The PDK used here is IHP SG13G2 with a modified .lib file: the timing, capacitance and power values were changed, while the .lef, .gds and wire RC files are unchanged. All results below are for the modified .lib, and differ from what the original PDK gives.

--- config.mk ---
export PLATFORM = ihp-sg13g2
export DESIGN_NAME = m_wb_uart
export DESIGN_NICKNAME = d
export VERILOG_FILES = /design/src/rtl/m_wb_uart_pkg.sv /design/src/rtl/m_uart_rx.sv /design/src/rtl/m_uart_tx.sv /design/src/rtl/m_wb_uart.sv
export SDC_FILE = /design/constraint.sdc
export NUM_CORES = 1
export LEC_CHECK = 0
export ABC_AREA = 1
export ABC_CLOCK_PERIOD_IN_PS = 1530
export BUFFER_PORTS_ARGS = -buffer_cell sg13g2_buf_2
export CORE_MARGIN = 20
export CORE_UTILIZATION = 55
export DETAILED_ROUTE_END_ITERATION = 10
export LIB_FILES = /design/modified/sg13g2_stdcell_typ_1p20V_25C.lib
export PLACE_DENSITY = 0.82
export SLEW_MARGIN = 20
export SYNTH_ARGS = -nofsm -noshare
export SYNTH_HDL_FRONTEND = slang
export SYNTH_SLANG_ARGS = --single-unit
export TNS_END_PERCENT = 100
--- constraint.sdc ---
create_clock -name CLK_I -period 1.53 [get_ports CLK_I]
set_input_delay 0.2295 -clock CLK_I [delete_from_list [all_inputs] [get_ports CLK_I]]
set_output_delay 0.2295 -clock CLK_I [all_outputs]
set_load 0.02 [all_outputs]
--- src/rtl/m_wb_uart_pkg.sv ---
// Shared definitions for the Wishbone UART: register map, status bit positions
// and the 2-bit state encoding used by both the TX and RX state machines.
package m_wb_uart_pkg;

  localparam logic AddrData   = 1'b0;
  localparam logic AddrStatus = 1'b1;

  localparam int unsigned StatRxValid = 0;
  localparam int unsigned StatTxFull  = 1;
  localparam int unsigned StatTxBusy  = 2;
  localparam int unsigned StatOverrun = 3;
  localparam int unsigned StatFramErr = 4;

  typedef enum logic [1:0] {
    StIdle  = 2'd0,
    StStart = 2'd1,
    StData  = 2'd2,
    StStop  = 2'd3
  } uart_state_e;

endpackage

--- src/rtl/m_uart_rx.sv ---
// 8N1 receiver: synchronises the line, qualifies the start bit at mid-bit and
// samples each following bit at its centre; pulses o_done or o_ferr per frame.
module m_uart_rx
  import m_wb_uart_pkg::*;
#(
  parameter int unsigned CLKDIV = 208
) (
  input  logic       i_clk,
  input  logic       i_rst,
  input  logic       i_rx,
  output logic       o_done,
  output logic       o_ferr,
  output logic [7:0] o_data
);

  localparam int unsigned CntW = $clog2(CLKDIV);
  localparam logic [CntW-1:0] CntReload = CntW'(CLKDIV - 1);
  localparam logic [CntW-1:0] CntHalf   = CntW'(CLKDIV / 2 - 1);

  uart_state_e     r_state, w_state_d;
  logic [CntW-1:0] r_cnt, w_cnt_d;
  logic [2:0]      r_bit, w_bit_d;
  logic [7:0]      r_shift, w_shift_d;
  logic [1:0]      r_sync;
  logic            r_prev;
  logic            r_hunt, w_hunt_d;
  logic            w_line, w_tick;

  assign w_line = r_sync[1];
  assign w_tick = (r_cnt == '0);
  assign o_data = r_shift;

  always_comb begin
    w_state_d = r_state;
    w_cnt_d   = w_tick ? CntReload : r_cnt - CntW'(1);
    w_bit_d   = r_bit;
    w_shift_d = r_shift;
    w_hunt_d  = r_hunt;
    o_done    = 1'b0;
    o_ferr    = 1'b0;
    unique case (r_state)
      StIdle: begin
        w_cnt_d = CntHalf;
        if (r_prev && !w_line) w_state_d = StStart;
      end
      StStart: begin
        if (w_tick) begin
          if (w_line) begin
            w_state_d = StIdle;
          end else begin
            w_state_d = StData;
            w_bit_d   = 3'd0;
          end
        end
      end
      StData: begin
        if (w_tick) begin
          w_shift_d = {w_line, r_shift[7:1]};
          w_bit_d   = r_bit + 3'd1;
          if (r_bit == 3'd7) w_state_d = StStop;
        end
      end
      StStop: begin
        // After a bad stop bit, hold here until the line is released.
        if (r_hunt) begin
          if (w_line) begin
            w_hunt_d  = 1'b0;
            w_state_d = StIdle;
          end
        end else if (w_tick) begin
          if (w_line) begin
            o_done    = 1'b1;
            w_state_d = StIdle;
          end else begin
            o_ferr   = 1'b1;
            w_hunt_d = 1'b1;
          end
        end
      end
      default: w_state_d = StIdle;
    endcase
  end

  always_ff @(posedge i_clk or posedge i_rst) begin
    if (i_rst) begin
      r_state <= StIdle;
      r_cnt   <= CntHalf;
      r_bit   <= 3'd0;
      r_shift <= 8'h00;
      r_sync  <= 2'b11;
      r_prev  <= 1'b1;
      r_hunt  <= 1'b0;
    end else begin
      r_state <= w_state_d;
      r_cnt   <= w_cnt_d;
      r_bit   <= w_bit_d;
      r_shift <= w_shift_d;
      r_sync  <= {r_sync[0], i_rx};
      r_prev  <= w_line;
      r_hunt  <= w_hunt_d;
    end
  end

endmodule

--- src/rtl/m_uart_tx.sv ---
// 8N1 transmitter: pulls a byte from the holding register when idle or at the
// end of a stop bit, so back-to-back bytes leave with no idle gap.
module m_uart_tx
  import m_wb_uart_pkg::*;
#(
  parameter int unsigned CLKDIV = 208
) (
  input  logic       i_clk,
  input  logic       i_rst,
  input  logic       i_full,
  input  logic [7:0] i_data,
  output logic       o_take,
  output logic       o_busy,
  output logic       o_tx
);

  localparam int unsigned CntW = $clog2(CLKDIV);
  localparam logic [CntW-1:0] CntReload = CntW'(CLKDIV - 1);

  uart_state_e     r_state, w_state_d;
  logic [CntW-1:0] r_cnt, w_cnt_d;
  logic [2:0]      r_bit, w_bit_d;
  logic [7:0]      r_shift, w_shift_d;
  logic            r_tx, w_tx_d;
  logic            w_tick;

  assign w_tick = (r_cnt == '0);
  assign o_busy = (r_state != StIdle);
  assign o_tx   = r_tx;

  always_comb begin
    w_state_d = r_state;
    w_cnt_d   = w_tick ? CntReload : r_cnt - CntW'(1);
    w_bit_d   = r_bit;
    w_shift_d = r_shift;
    o_take    = 1'b0;
    unique case (r_state)
      StIdle: begin
        w_cnt_d = CntReload;
        if (i_full) begin
          o_take    = 1'b1;
          w_shift_d = i_data;
          w_state_d = StStart;
        end
      end
      StStart: begin
        if (w_tick) begin
          w_state_d = StData;
          w_bit_d   = 3'd0;
        end
      end
      StData: begin
        if (w_tick) begin
          w_shift_d = {1'b0, r_shift[7:1]};
          w_bit_d   = r_bit + 3'd1;
          if (r_bit == 3'd7) w_state_d = StStop;
        end
      end
      StStop: begin
        if (w_tick) begin
          if (i_full) begin
            o_take    = 1'b1;
            w_shift_d = i_data;
            w_state_d = StStart;
          end else begin
            w_state_d = StIdle;
          end
        end
      end
      default: w_state_d = StIdle;
    endcase

    // Line level is registered from the next state to keep the pin glitch-free.
    unique case (w_state_d)
      StStart: w_tx_d = 1'b0;
      StData:  w_tx_d = w_shift_d[0];
      default: w_tx_d = 1'b1;
    endcase
  end

  always_ff @(posedge i_clk or posedge i_rst) begin
    if (i_rst) begin
      r_state <= StIdle;
      r_cnt   <= CntReload;
      r_bit   <= 3'd0;
      r_shift <= 8'h00;
      r_tx    <= 1'b1;
    end else begin
      r_state <= w_state_d;
      r_cnt   <= w_cnt_d;
      r_bit   <= w_bit_d;
      r_shift <= w_shift_d;
      r_tx    <= w_tx_d;
    end
  end

endmodule

--- src/rtl/m_wb_uart.sv ---
// Wishbone classic responder for the midgetv bus: DATA/STATUS registers, TX and
// RX holding registers and sticky error flags around the UART TX/RX engines.
module m_wb_uart
  import m_wb_uart_pkg::*;
#(
  parameter int unsigned CLKDIV = 208,
  parameter int unsigned DWIDTH = 32
) (
  input  logic              CLK_I,
  input  logic              RST_I,
  input  logic              CYC_I,
  input  logic              STB_I,
  input  logic              WE_I,
  input  logic              ADR_I,
  input  logic [DWIDTH-1:0] DAT_I,
  output logic [DWIDTH-1:0] DAT_O,
  output logic              ACK_O,
  input  logic              usartRX,
  output logic              usartTX
);

  logic              w_req, w_wr_data, w_rd_data, w_wr_stat, w_rd_stat;
  logic              r_ack;
  logic [DWIDTH-1:0] r_dat, w_dat_d;
  logic              r_txfull, r_rxvalid, r_overrun, r_framerr;
  logic [7:0]        r_txbyte, r_rxbyte;
  logic              w_take, w_txbusy, w_rx_done, w_rx_ferr;
  logic [7:0]        w_rx_byte;
  logic              w_unused_dat;

  assign w_req     = CYC_I & STB_I & ~r_ack;
  assign w_wr_data = w_req &  WE_I & (ADR_I == AddrData);
  assign w_rd_data = w_req & ~WE_I & (ADR_I == AddrData);
  assign w_wr_stat = w_req &  WE_I & (ADR_I == AddrStatus);
  assign w_rd_stat = w_req & ~WE_I & (ADR_I == AddrStatus);
  assign w_unused_dat = ^DAT_I;

  assign ACK_O = r_ack;
  assign DAT_O = r_dat;

  // Read data is captured only on an accepted read, so DAT_O is zero off-ACK.
  always_comb begin
    w_dat_d = '0;
    if (w_rd_data) begin
      w_dat_d[7:0] = r_rxbyte;
    end else if (w_rd_stat) begin
      w_dat_d[StatRxValid] = r_rxvalid;
      w_dat_d[StatTxFull]  = r_txfull;
      w_dat_d[StatTxBusy]  = w_txbusy;
      w_dat_d[StatOverrun] = r_overrun;
      w_dat_d[StatFramErr] = r_framerr;
    end
  end

  always_ff @(posedge CLK_I or posedge RST_I) begin
    if (RST_I) begin
      r_ack     <= 1'b0;
      r_dat     <= '0;
      r_txfull  <= 1'b0;
      r_txbyte  <= 8'h00;
      r_rxvalid <= 1'b0;
      r_rxbyte  <= 8'h00;
      r_overrun <= 1'b0;
      r_framerr <= 1'b0;
    end else begin
      r_ack <= w_req;
      r_dat <= w_dat_d;

      // A write coinciding with a reload refills the slot the shifter just emptied.
      if (w_wr_data && (!r_txfull || w_take)) begin
        r_txbyte <= DAT_I[7:0];
        r_txfull <= 1'b1;
      end else if (w_take) begin
        r_txfull <= 1'b0;
      end

      if (w_rx_done && (!r_rxvalid || w_rd_data)) begin
        r_rxbyte  <= w_rx_byte;
        r_rxvalid <= 1'b1;
      end else if (w_rd_data) begin
        r_rxvalid <= 1'b0;
      end

      if (w_rx_done && r_rxvalid && !w_rd_data) begin
        r_overrun <= 1'b1;
      end else if (w_wr_stat && DAT_I[StatOverrun]) begin
        r_overrun <= 1'b0;
      end

      if (w_rx_ferr) begin
        r_framerr <= 1'b1;
      end else if (w_wr_stat && DAT_I[StatFramErr]) begin
        r_framerr <= 1'b0;
      end
    end
  end

  m_uart_tx #(
    .CLKDIV (CLKDIV)
  ) u_tx (
    .i_clk  (CLK_I),
    .i_rst  (RST_I),
    .i_full (r_txfull),
    .i_data (r_txbyte),
    .o_take (w_take),
    .o_busy (w_txbusy),
    .o_tx   (usartTX)
  );

  m_uart_rx #(
    .CLKDIV (CLKDIV)
  ) u_rx (
    .i_clk  (CLK_I),
    .i_rst  (RST_I),
    .i_rx   (usartRX),
    .o_done (w_rx_done),
    .o_ferr (w_rx_ferr),
    .o_data (w_rx_byte)
  );

endmodule
--- ihp-sg13g2_excerpts/config.mk ---
# From ihp-sg13g2/config.mk (excerpt)
# The design's config.mk overrides what is set with ?=.
export DONT_USE_CELLS += \
sg13g2_lgcp_1 \
sg13g2_sighold \
sg13g2_slgcp_1 \
sg13g2_dfrbp_2
export MIN_ROUTING_LAYER    ?= Metal2
export MAX_ROUTING_LAYER    ?= Metal5
--- ihp-sg13g2_excerpts/tech.lef ---
# From ihp-sg13g2/lef/sg13g2_tech.lef (excerpt)
LAYER Metal1
  TYPE ROUTING ;
  DIRECTION HORIZONTAL ;
  PITCH 0.42 ;
  WIDTH 0.16 ;
END Metal1
LAYER Metal2
  TYPE ROUTING ;
  DIRECTION VERTICAL ;
  PITCH 0.48 ;
  WIDTH 0.20 ;
END Metal2
LAYER Metal3
  TYPE ROUTING ;
  DIRECTION HORIZONTAL ;
  PITCH 0.42 ;
  WIDTH 0.20 ;
END Metal3
LAYER Metal4
  TYPE ROUTING ;
  DIRECTION VERTICAL ;
  PITCH 0.48 ;
  WIDTH 0.20 ;
END Metal4
LAYER Metal5
  TYPE ROUTING ;
  DIRECTION HORIZONTAL ;
  PITCH 0.42 ;
  WIDTH 0.20 ;
END Metal5
# From ihp-sg13g2/lef/sg13g2_stdcell.lef (excerpt)
SITE CoreSite
  CLASS CORE ;
  SIZE 0.48 BY 3.78 ;
END CoreSite
--- ihp-sg13g2_excerpts/setRC.tcl ---
# From ihp-sg13g2/setRC.tcl (excerpt)
# Resistance in kohm and capacitance in pF, per um of wire. Final timing uses extracted values instead.
set_layer_rc -layer Metal2 -resistance 2.53519E-03 -capacitance 1.69121E-04
set_layer_rc -layer Metal3 -resistance 1.54329E-03 -capacitance 1.82832E-04
set_layer_rc -layer Metal4 -resistance 6.31424E-04 -capacitance 1.66454E-04
set_layer_rc -layer Metal5 -resistance 6.84051E-04 -capacitance 8.57431E-05
set_wire_rc -signal -resistance 2.07259E-03 -capacitance 1.73072E-04
set_wire_rc -clock -resistance 2.48603E-03 -capacitance 1.44812E-04
--- ihp-sg13g2_excerpts/modified/cells.lib ---
/* modified .lib (not the original values) */
/* An excerpt, not the whole library; the values are the modified ones that the flow read. It holds,
   for a selection of cell families, the type with the most instances after synthesis of run 1. Some
   cells of the worst setup path after synthesis of run 1 are included. Delay tables are given for
   some arcs of that path, cut to the rows and columns near its slews and loads. Of an arc's
   conditions, only those that set its delay on the path are kept. Further tables are examples, with
   their first few index points only. Everything else is left out. */
/* /design/modified/sg13g2_stdcell_typ_1p20V_25C.lib (modified) */
library (sg13g2_stdcell_typ_1p20V_25C) {
  delay_model : table_lookup;
  capacitive_load_unit (1,pf);
  leakage_power_unit : "1pW";
  time_unit : "1ns";
  voltage_unit : "1V";
  nom_voltage : 1.2;
  power_lut_template (POWER_7x7ds1) {
    variable_1 : input_transition_time;
    variable_2 : total_output_net_capacitance;
  }
  lu_table_template (TIMING_DELAY_7x7ds1) {
    variable_1 : input_net_transition;
    variable_2 : total_output_net_capacitance;
  }
  power_lut_template (passive_POWER_7x1ds1) {
    variable_1 : input_transition_time;
  }
  cell (sg13g2_a21oi_1) {
    area : 9.072;
    cell_leakage_power : 73.2653;
    pin (Y) {
      direction : "output";
      function : "!((A1*A2)+B1)";
      max_capacitance : 0.3;
      timing () {
        related_pin : "B1";
        timing_sense : negative_unate;
        timing_type : combinational;
        when : "(A1 * !A2)";
        cell_fall (TIMING_DELAY_7x7ds1) {
          index_1 ("0.0186, 0.0966");
          index_2 ("0.001, 0.0234, 0.039");
          values ( \
            "0.017141, 0.0572519, 0.0839916", \
            "0.0339173, 0.0928027, 0.121877" \
          );
        }
      }
    }
    pin (A1) {
      direction : "input";
      capacitance : 0.00244128;
    }
    pin (A2) {
      direction : "input";
      capacitance : 0.00247009;
    }
    pin (B1) {
      direction : "input";
      capacitance : 0.00233141;
    }
  }
  cell (sg13g2_buf_1) {
    area : 7.2576;
    cell_leakage_power : 130.174;
    pin (X) {
      direction : "output";
      function : "A";
      max_capacitance : 0.3;
    }
    pin (A) {
      direction : "input";
      capacitance : 0.00190125;
    }
  }
  cell (sg13g2_buf_4) {
    area : 14.5152;
    pin (X) {
      direction : "output";
      function : "A";
      max_capacitance : 1.2;
      timing () {
        related_pin : "A";
        timing_sense : positive_unate;
        timing_type : combinational;
        cell_fall (TIMING_DELAY_7x7ds1) {
          index_1 ("0.0186, 0.0966");
          index_2 ("0.001, 0.0936");
          values ( \
            "0.0524535, 0.106383", \
            "0.0838699, 0.138646" \
          );
        }
      }
    }
    pin (A) {
      direction : "input";
      capacitance : 0.00310981;
    }
  }
  cell (sg13g2_dfrbpq_1) {
    area : 48.9888;
    cell_leakage_power : 520.726;
    pin (Q) {
      direction : "output";
      function : "IQ";
      max_capacitance : 0.3;
      timing () {
        related_pin : "CLK";
        timing_sense : non_unate;
        timing_type : rising_edge;
        cell_rise (TIMING_DELAY_7x7ds1) {
          index_1 ("0.0186, 0.0966, 0.174");
          index_2 ("0.001, 0.0234");
          values ( \
            "0.175069, 0.248143", \
            "0.217149, 0.290866", \
            "0.245898, 0.31948" \
          );
        }
      }
    }
    pin (CLK) {
      direction : "input";
      capacitance : 0.00221574;
      internal_power () {
        rise_power (passive_POWER_7x1ds1) {
          index_1 ("0.0186, 0.0966");
          values ( \
            "0.0079537, 0.00767556" \
          );
        }
      }
    }
    pin (D) {
      direction : "input";
      capacitance : 0.0011357;
    }
    pin (RESET_B) {
      direction : "input";
      capacitance : 0.00406933;
    }
    ff (IQ,IQN) {
      clear : "RESET_B'";
      clocked_on : "CLK";
      next_state : "D";
    }
  }
  cell (sg13g2_inv_1) {
    area : 5.4432;
    cell_leakage_power : 44.7323;
    pin (Y) {
      direction : "output";
      function : "!(A)";
      max_capacitance : 0.3;
      internal_power () {
        related_pin : "A";
        rise_power (POWER_7x7ds1) {
          index_1 ("0.0186, 0.0966, 0.174");
          index_2 ("0.001, 0.0234, 0.039");
          values ( \
            "0.00103249, 0.00132772, 0.00132366", \
            "0.00103219, 0.00116338, 0.00121551", \
            "0.00115695, 0.0011255, 0.00115699" \
          );
        }
      }
    }
    pin (A) {
      direction : "input";
      capacitance : 0.00252336;
    }
  }
  cell (sg13g2_inv_4) {
    area : 10.8864;
    pin (Y) {
      direction : "output";
      function : "!(A)";
      max_capacitance : 1.2;
      timing () {
        related_pin : "A";
        timing_sense : negative_unate;
        timing_type : combinational;
        cell_rise (TIMING_DELAY_7x7ds1) {
          index_1 ("0.0186, 0.0966");
          index_2 ("0.001, 0.0936, 0.156");
          values ( \
            "0.0130338, 0.0658395, 0.0996965", \
            "0.0242315, 0.0989227, 0.13409" \
          );
        }
      }
    }
    pin (A) {
      direction : "input";
      capacitance : 0.00987457;
    }
  }
  cell (sg13g2_mux2_1) {
    area : 18.144;
    cell_leakage_power : 199.535;
    pin (X) {
      direction : "output";
      function : "(!S*A0)+(S*A1)";
      max_capacitance : 0.3;
      timing () {
        related_pin : "A0";
        timing_sense : positive_unate;
        timing_type : combinational;
        cell_rise (TIMING_DELAY_7x7ds1) {
          index_1 ("0.0186, 0.0966");
          index_2 ("0.001, 0.0234, 0.039");
          values ( \
            "0.0894269, 0.169364, 0.21961", \
            "0.129626, 0.209939, 0.260294" \
          );
        }
      }
    }
    pin (A0) {
      direction : "input";
      capacitance : 0.00258591;
    }
    pin (A1) {
      direction : "input";
      capacitance : 0.00268269;
    }
    pin (S) {
      direction : "input";
      capacitance : 0.00469679;
    }
  }
  cell (sg13g2_nand2_1) {
    area : 7.2576;
    cell_leakage_power : 75.5584;
    pin (Y) {
      direction : "output";
      function : "!(A*B)";
      max_capacitance : 0.3;
      internal_power () {
        related_pin : "B";
        rise_power (POWER_7x7ds1) {
          index_1 ("0.0186, 0.0966, 0.174");
          index_2 ("0.001, 0.0234, 0.039");
          values ( \
            "0.00197569, 0.00212513, 0.00210013", \
            "0.00182118, 0.00198725, 0.00199251", \
            "0.00193902, 0.00192479, 0.00196238" \
          );
        }
      }
    }
    pin (A) {
      direction : "input";
      capacitance : 0.00271277;
    }
    pin (B) {
      direction : "input";
      capacitance : 0.00279943;
    }
  }
  cell (sg13g2_nand2_2) {
    area : 10.8864;
    pin (Y) {
      direction : "output";
      function : "!(A*B)";
      max_capacitance : 0.6;
      timing () {
        related_pin : "A";
        timing_sense : negative_unate;
        timing_type : combinational;
        cell_fall (TIMING_DELAY_7x7ds1) {
          index_1 ("0.0186, 0.0966");
          index_2 ("0.001, 0.0468");
          values ( \
            "0.0197089, 0.0912258", \
            "0.0345516, 0.120618" \
          );
        }
      }
    }
    pin (A) {
      direction : "input";
      capacitance : 0.00525612;
    }
    pin (B) {
      direction : "input";
      capacitance : 0.00537034;
    }
  }
  cell (sg13g2_nor2_1) {
    area : 7.2576;
    cell_leakage_power : 48.9249;
    pin (Y) {
      direction : "output";
      function : "!(A+B)";
      max_capacitance : 0.3;
    }
    pin (A) {
      direction : "input";
      capacitance : 0.00279743;
    }
    pin (B) {
      direction : "input";
      capacitance : 0.00268554;
    }
  }
  cell (sg13g2_nor2_2) {
    area : 10.8864;
    pin (Y) {
      direction : "output";
      function : "!(A+B)";
      max_capacitance : 0.3;
      timing () {
        related_pin : "B";
        timing_sense : negative_unate;
        timing_type : combinational;
        cell_rise (TIMING_DELAY_7x7ds1) {
          index_1 ("0.0186, 0.0966, 0.174");
          index_2 ("0.001, 0.0234, 0.039");
          values ( \
            "0.0310609, 0.0993172, 0.144975", \
            "0.0515849, 0.133242, 0.179925", \
            "0.062146, 0.161613, 0.212425" \
          );
        }
      }
    }
    pin (A) {
      direction : "input";
      capacitance : 0.00533905;
    }
    pin (B) {
      direction : "input";
      capacitance : 0.00515597;
    }
  }
  cell (sg13g2_o21ai_1) {
    area : 9.072;
    cell_leakage_power : 100.046;
    pin (Y) {
      direction : "output";
      function : "!((A1+A2)*B1)";
      max_capacitance : 0.3;
      timing () {
        related_pin : "A1";
        timing_sense : negative_unate;
        timing_type : combinational;
        cell_rise (TIMING_DELAY_7x7ds1) {
          index_1 ("0.0186, 0.0966, 0.174");
          index_2 ("0.001, 0.0234, 0.039");
          values ( \
            "0.0775361, 0.259407, 0.383941", \
            "0.110604, 0.296997, 0.42186", \
            "0.132105, 0.329167, 0.454487" \
          );
        }
      }
    }
    pin (A1) {
      direction : "input";
      capacitance : 0.00252866;
    }
    pin (A2) {
      direction : "input";
      capacitance : 0.00250545;
    }
    pin (B1) {
      direction : "input";
      capacitance : 0.00240722;
    }
  }
  cell (sg13g2_tielo) {
    area : 7.2576;
    cell_leakage_power : 52.6417;
    pin (L_LO) {
      direction : "output";
      function : "0";
    }
  }
  cell (sg13g2_xnor2_1) {
    area : 14.5152;
    cell_leakage_power : 175.29;
    pin (Y) {
      direction : "output";
      function : "!(A^B)";
      max_capacitance : 0.3;
      timing () {
        related_pin : "A";
        timing_sense : non_unate;
        timing_type : combinational;
        cell_rise (TIMING_DELAY_7x7ds1) {
          index_1 ("0.0186, 0.0966");
          index_2 ("0.001, 0.0234");
          values ( \
            "0.0576599, 0.1976", \
            "0.0868541, 0.231698" \
          );
        }
      }
    }
    pin (A) {
      direction : "input";
      capacitance : 0.00382282;
    }
    pin (B) {
      direction : "input";
      capacitance : 0.00346005;
    }
  }
}
Results with the modified .lib:
The excerpt's cells in the synthesized netlist of run 1 --
Instances and area:
- nand2_1 | number 92, area 667.7 sq um
- dfrbpq_1 | number 76, area 3723.1 sq um
- inv_1 | number 59, area 321.1 sq um
- buf_1 | number 26, area 188.7 sq um
- nor2_1 | number 26, area 188.7 sq um
- a21oi_1 | number 24, area 217.7 sq um
- o21ai_1 | number 21, area 190.5 sq um
- mux2_1 | number 8, area 145.2 sq um
- nand2_2 | number 6, area 65.3 sq um
- nor2_2 | number 5, area 54.4 sq um
- buf_4 | number 2, area 29.0 sq um
- xnor2_1 | number 1, area 14.5 sq um
- inv_4 | number 1, area 10.9 sq um
- tielo | number 1, area 7.3 sq um
- types not in the excerpt (10) | number 52, area 513.4 sq um
- total | number 400, area 6337.7 sq um

Cell delays on the worst setup path before layout of run 1 --
OpenSTA, ideal clock, no wires.
Launch: path type register to register, launch clock arrival 0.0000 ns
Arc by arc:
- dfrbpq_1 | pins CLK -> Q, edges rise -> rise, input transition 0.0000 ns, load capacitance 0.0109 pF, arc delay 0.1972 ns
- nand2_2 | pins A -> Y, edges rise -> fall, input transition 0.0617 ns, load capacitance 0.0097 pF, arc delay 0.0430 ns
- inv_4 | pins A -> Y, edges fall -> rise, input transition 0.0343 ns, load capacitance 0.0107 pF, arc delay 0.0213 ns
- nand2_2 | pins A -> Y, edges rise -> fall, input transition 0.0168 ns, load capacitance 0.0098 pF, arc delay 0.0330 ns
- nor2_2 | pins B -> Y, edges fall -> rise, input transition 0.0311 ns, load capacitance 0.0079 pF, arc delay 0.0561 ns
- nand2_2 | pins A -> Y, edges rise -> fall, input transition 0.0525 ns, load capacitance 0.0110 pF, arc delay 0.0432 ns
- inv_2 | pins A -> Y, edges fall -> rise, input transition 0.0358 ns, load capacitance 0.0055 pF, arc delay 0.0222 ns
- nand3_1 | pins A -> Y, edges rise -> fall, input transition 0.0172 ns, load capacitance 0.0128 pF, arc delay 0.0820 ns
- nor2_2 | pins B -> Y, edges fall -> rise, input transition 0.0923 ns, load capacitance 0.0163 pF, arc delay 0.1058 ns
- nand3_1 | pins A -> Y, edges rise -> fall, input transition 0.0938 ns, load capacitance 0.0030 pF, arc delay 0.0579 ns
- buf_4 | pins A -> X, edges fall -> fall, input transition 0.0444 ns, load capacitance 0.0187 pF, arc delay 0.0732 ns
- buf_4 | pins A -> X, edges fall -> fall, input transition 0.0253 ns, load capacitance 0.0295 pF, arc delay 0.0718 ns
- nor2_2 | pins B -> Y, edges fall -> rise, input transition 0.0313 ns, load capacitance 0.0024 pF, arc delay 0.0388 ns
- a21oi_1 | pins B1 -> Y, edges rise -> fall, input transition 0.0306 ns, load capacitance 0.0011 pF, arc delay 0.0200 ns
At the end point: arrival time 0.8653 ns, data required time 1.3968 ns, path slack 0.5315 ns

Results with the modified .lib:
==> results of run 1 <==
-- worst max-delay path, cell delays in order, from the launching register on --
cell	delay [ps]
dfrbpq_1	220
nand2_2	50
inv_4	20
nand2_2	40
nor2_2	70
nand2_2	60
inv_2	30
nand3_1	100
nor2_2	150
nand3_1	170
buf_1	120
nor2_1	60
a21oi_1	30
-- layout make-up --
| type | count | area, sq um | area share (%) |
|---|---|---|---|
| clock buffer | 21 | 428.2 | 6.057 |
| multi-input combinational | 233 | 2027 | 28.67 |
| timing repair buffer | 46 | 377.4 | 5.339 |
| inverter | 61 | 339.3 | 4.800 |
| sequential | 76 | 3723 | 52.67 |
| tie | 24 | 174.2 | 2.464 |
-- power by group through the flow --
stage,combinational [mW],sequential [mW],clock (mW)
CTS,0.336,2.10,0.962
finish,0.336,2.10,0.931
detailed placement,0.333,2.12,0
floorplan,0.265,2.10,0
global placement,0.321,2.11,0
global route,0.385,2.11,1.03
-- stage by stage --
stage / hold WS [ps] / std cells / power, mW / instance area (sq um)
finish: 75.23 / 461 / 3.368 / 7069
global route: 54.48 / 461 / 3.531 / 7069
CTS: 65.50 / 461 / 3.398 / 7069
detailed placement: 208.3 / 440 / 2.449 / 6641
global placement: 206.4 / 440 / 2.432 / 6641
floorplan: 205.2 / 423 / 2.369 / 6505
-- state kept, by name (all words and copies together), names as in the netlist --
name / cells
u_tx.r_cnt: 8
u_rx.r_bit: 3
u_rx.r_cnt: 8
r_txfull: 1
u_rx.r_prev: 1
u_rx.r_hunt: 1
u_rx.r_state: 2
DAT_O: 8
r_overrun: 1
ACK_O: 1
u_tx.r_bit: 3
r_rxvalid: 1
r_framerr: 1
u_rx.o_data: 8
u_rx.r_sync: 2
u_tx.o_tx: 1
r_rxbyte: 8
u_tx.r_state: 2
u_tx.r_shift: 8
r_txbyte: 8
-- synthesized netlist by cell type --
master / instances
nand2_1: 92
dfrbpq_1: 76
inv_1: 59
nand3_1: 32
buf_1: 26
nor2_1: 26
a21oi_1: 24
o21ai_1: 21
mux2_1: 8
nand2_2: 6
nand4_1: 6
nor2_2: 5
nor3_1: 5
a21o_1: 3
buf_4: 2
a22oi_1: 1
buf_8: 1
inv_2: 1
inv_4: 1
nand2b_1: 1
nor2b_1: 1
tielo: 1
xnor2_1: 1
xor2_1: 1
-- path summary, 6_finish.rpt --
kind                                                  to  slack [ps]  cells past startpoint
worst max register to register   r_rxbyte[5]$_DFFE_PP0P_         280                     12
min in group asynchronous                ACK_O$_DFF_PP0_         250                      2
max in group asynchronous        r_rxbyte[5]$_DFFE_PP0P_         900                      4
worst max-delay path             r_rxbyte[5]$_DFFE_PP0P_         280                     12
worst min register to register  u_rx.r_sync[1]$_DFF_PP1_         210                      0
worst min-delay path            u_rx.r_sync[0]$_DFF_PP1_          80                      2
-- cell families (layout without fill, tap and decap cells) --
kind of cell           after synthesis  count (layout)  synth area share (%)
AO/OA/AOI/OAI                       49              49                 7.214
XOR/XNOR                             2               2                0.4581
buffers and inverters               90             128                 9.161
flip-flops                          76              76                 58.75
multiplexers                         8               8                 2.290
other                                1              24                0.1145
AND/OR/NAND/NOR                    174             174                 22.02
-- metal layers --
layer   track usage, %  vias up
Metal5               0        -
Metal2           17.06     1075
Metal1               -     1401
Metal4               0        0
Metal3           8.237       31
==> flow_summary_export.csv, run 1 <==
group,metric,value,unit
outcome,status,"finished with violations",
outcome,failed_checks,"max-fanout violations",
timing,max_freq,798.8,MHz
timing,slew_headroom,90.30,%
timing,setup_viol,0,
route,routed-wl-metal4,134,um
route,wl_per_cell,19.90,um
clocking,cts.sinks,76,
route,drc,0,
route,vias,2507,
timing,rsz0062_at_grt,"no",
min_path,hold_path_class,"in -> reg",
power,leakage,263.9,nW
grt,overflow,0,
route,drt-pass1-iter-count,4,
floorplan,start_util,58.01,%
timing,fin_setup_tns,0,ps
route,drt_iter0_markers,126,
cells_and_area,nFillCells,522,
route,top_layer,"Metal4",
timing,finalCritPeriodShare,81.82,%
clocking,cts_hold_buf,0,
floorplan,taps,0,
cells_and_area,area.growth.synth_to_final,11.54,%
critical_path,start_kind,"flip-flop",
cells_and_area,final_util,64.71,%
place,port_buffers,24,
place,routabilityCongestion,0.4947,
clocking,clkLatencyLatePin,250,ps
clocking,htreeDepth,4,
route,metal2_length,5691,um
logic_synthesis,synth_cell_types,24,
floorplan,die_area,21710,sq um
floorplan,dieWidth,147.3,um
timing,worst_slew_pin_slew,243.2,ps
floorplan,io_pins,73,
job,max_cap_violations,0,
power,power_frac_seq,62.4,%
logic_synthesis,synth_cells,400,
place,dp_hpwl,7229,um
logic_synthesis,syn_area,6338,sq um
min_path,hp-start,"usartRX",
critical_path,reg2reg_from,"u_rx.r_cnt[0]$_DFF_PP1_",
clocking,path_clk_slew,30,ps
timing,fin_crit,1252,ps
floorplan,core-area,10920,sq um
timing,drv_slew,0,
grt,grt_pass1_vias,2443,
timing,final_hold_viol_count,0,
timing,fin_skew,4.063,ps
grt,grt_pass1_wl,14790,um
clocking,cts_tree,"done",
logic_synthesis,synth_area_leaders,"dfrbpq_1 59%, nand2_1 11%, inv_1 5.1%, nand3_1 4.6%, a21oi_1 3.4%",
logic_synthesis,synth_area_leader_cell,"dfrbpq_1",
critical_path,arrival,1370,ps
power,power_frac_clock,27.6,%
floorplan,rows,27,
power,comb_power_share,10.0,%
timing,drv_fanout,1,
grt,antenna_found_initial,0,
logic_synthesis,ys_warn_count,1,
power,swShare,20.50,%
critical_path,path_class,"reg -> reg",
cells_and_area,antenna_cells,0,
route,antenna_left,0,
power,intPower,2.677,mW
route,drt-total-wl,9173,um
cells_and_area,layout.nets,498,
critical_path,setup.worst_path.start,"u_rx.r_cnt[0]$_DFF_PP1_",
clocking,cts_buffers,17,
grt,grt_max_degree,17,
logic_synthesis,seq_area_frac_synth,58.75,%
grt,grt_use_total,6.043,%
power,power_switching,0.6907,mW
power,vdd_drop_max,4.844,mV
place,dp_slack,275.7,ps
logic_synthesis,syn_area_per_cell,15.84,sq um
cells_and_area,layout_common_cells,"92 x nand2_1, 76 x dfrbpq_1, 59 x inv_1",
floorplan,die_h,147.3,um
clocking,cts_buffer_depth,2,
cells_and_area,drive_above_1_share,12.58,%
timing,fin_ws,278.2,ps
critical_path,endpoint_kind,"flip-flop",
route,dr_wl_metal3,3346,um
clocking,cts-root-buf,"buf_4",
logic_synthesis,ys_seq_elements,76,
critical_path,worstPathRequired,1650,ps
clocking,cts_setup_buffers,0,
clocking,cts_resized,0,
cells_and_area,layout_commonest_cell,"nand2_1",
power,power_density,476.5,nW/um^2
logic_synthesis,synth_top_cell_area_share,58.75,%
critical_path,worst-path-max-fanout,7,
route,vias_per_cell,5.438,
(Power assumes the default switching activity.)
==> run 2: changes to the inputs <==
--- a/config.mk
+++ b/config.mk
@@ -6,7 +6,7 @@
 export NUM_CORES = 1
 export LEC_CHECK = 0
 export ABC_AREA = 1
-export ABC_CLOCK_PERIOD_IN_PS = 1530
+export ABC_CLOCK_PERIOD_IN_PS = 1250
 export BUFFER_PORTS_ARGS = -buffer_cell sg13g2_buf_2
 export CORE_MARGIN = 20
 export CORE_UTILIZATION = 55
==> constraint.sdc (replaced) <==
create_clock -name CLK_I -period 1.25 [get_ports CLK_I]
set_input_delay 0.1875 -clock CLK_I [delete_from_list [all_inputs] [get_ports CLK_I]]
set_output_delay 0.1875 -clock CLK_I [all_outputs]
set_load 0.02 [all_outputs]
Results with the modified .lib:
==> run 2 against run 1 <==
Net effect: the run still ends with max-fanout violations unresolved; largest power group unchanged; global-route usage grew 0.27 points; critical path type unchanged; clock skew down 1.5 ps; sequential share of layout area decreased by 0.72 points; count of clock-buffer cells in the layout stayed put.
==> flow_summary_export.csv, run 2 (synthesis results as in run 1) <==
group,metric,value,unit
critical_path,endpoint_kind,"flip-flop",
floorplan,start_util,58.01,%
route,wl_per_cell,20.29,um
cells_and_area,post-route-cell-area,7167,sq um
place,dpl.cell_count,443,
critical_path,arrival,1230,ps
timing,slew_headroom,90.81,%
floorplan,core-area,10920,sq um
job,max_cap_violations,0,
route,vias_per_cell,5.469,
timing,fin_skew,2.567,ps
cells_and_area,antenna_cells,0,
timing,final_hold_viol_count,0,
route,drt-pass1-iter-count,4,
clocking,htreeDepth,4,
route,antenna_left,0,
clocking,cts_tree,"done",
place,routabilityCongestion,0.4955,
grt,grt_max_degree,17,
cells_and_area,layout_common_cells,"92 x nand2_1, 76 x dfrbpq_1, 58 x inv_1",
timing,max_freq,882.0,MHz
grt,grt_use_total,6.312,%
outcome,failed_checks,"max-fanout violations",
critical_path,worstPathRequired,1350,ps
place,dp_slack,67.07,ps
route,drt_iter0_markers,126,
clocking,cts-root-buf,"buf_4",
critical_path,setup.worst_path.start,"u_rx.r_cnt[0]$_DFF_PP1_",
cells_and_area,drive_above_1_share,13.11,%
critical_path,path_class,"reg -> reg",
clocking,cts_buffers,17,
floorplan,die_area,21710,sq um
timing,drv_fanout,1,
timing,finalCritPeriodShare,90.70,%
floorplan,rows,27,
floorplan,io_pins,73,
grt,overflow,0,
cells_and_area,fin_cells,473,
grt,antenna_found_initial,0,
critical_path,start_kind,"flip-flop",
critical_path,reg2reg_setup_slack,120,ps
clocking,cts.sinks,76,
clocking,cts_buffer_depth,2,
power,leakage,256.0,nW
min_path,hold_path_class,"in -> reg",
clocking,clkLatencyLatePin,250,ps
timing,drv_slew,0,
critical_path,worst-path-max-fanout,6,
grt,grt_pass1_wl,15230,um
power,vdd_drop_max,6.404,mV
clocking,cts_hold_buf,0,
place,port_buffers,24,
floorplan,taps,0,
place,dp_hpwl,7357,um
power,power_density,578.7,nW/um^2
timing,fin_crit,1134,ps
timing,hold_slack,26.72,ps
route,drt-total-wl,9599,um
critical_path,reg2reg_from,"u_rx.r_cnt[0]$_DFF_PP1_",
cells_and_area,layout.nets,510,
cells_and_area,area.growth.synth_to_final,13.08,%
clocking,path_clk_slew,20,ps
timing,fin_ws,116.2,ps
min_path,hp-start,"usartRX",
cells_and_area,layout_commonest_cell,"nand2_1",
timing,setup_viol,0,
floorplan,dieWidth,147.3,um
grt,grt_pass1_vias,2500,
route,drc,0,
place,placed_cell_area,6666,sq um
route,vias,2587,
floorplan,die_h,147.3,um
outcome,status,"finished with violations",
timing,worst_slew_pin_slew,230.5,ps
==> run 2: final timing paths <==
kind,depth (start not counted),to
hold / removal,2,u_rx.r_sync[0]$_DFF_PP1_
setup / recovery,11,u_rx.o_data[5]$_DFFE_PP0P_
max in group asynchronous,4,u_tx.o_tx$_DFF_PP1_
hold reg to reg,0,u_rx.r_sync[1]$_DFF_PP1_
min in group asynchronous,3,u_rx.r_cnt[2]$_DFF_PP1_
setup reg to reg,11,u_rx.o_data[5]$_DFFE_PP0P_
==> run 2: through the flow <==
step	setup TNS (ps)	total power, mW	utilization [%]
floorplan	0	2.898	-
global placement	0	2.977	61.02
detailed placement	0	3.010	61.02
CTS	0	4.180	64.94
global route	-19.40	4.343	65.60
finish	0	4.147	65.60
==> run 2: metal layers <==
layer / routed length [um] / track usage, % / up-vias
Metal5: 1 / 0 / -
Metal2: 5988 / 18.83 / 1092
Metal3: 3297 / 7.719 / 67
Metal4: 311 / 0.1498 / 2
Metal1: - / - / 1426
==> run 2: final cells by class <==
class                   instances  area [sq um]
tie cells                      24         174.2
clock buffers                  21         428.2
multi-input cells             233          2032
fillers                       535          3758
repair buffers                 58         468.1
flip-flops and latches         76          3723
inverters                      61         341.1
==> run 2: worst max-delay path: stages, from the launching register on <==
cell	delay (ps)
dfrbpq_1	220
nand2_2	50
inv_4	20
nand2_2	40
nor2_2	70
nand2_2	50
inv_2	30
nand3_1	90
nor2_2	140
nand2_2	80
buf_1	90
o21ai_1	110
==> run 2: what timing repair did <==
item,in CTS,in global routing
setup endpoints to repair,0,17
gates resized for setup,0,2
setup buffers,0,9
==> run 2: power by group <==
part,internal [mW],total (mW),switching [mW]
clock,0.620,1.15,0.532
combinational,0.156,0.420,0.265
sequential,2.50,2.58,0.0729
total,3.28,4.15,0.869
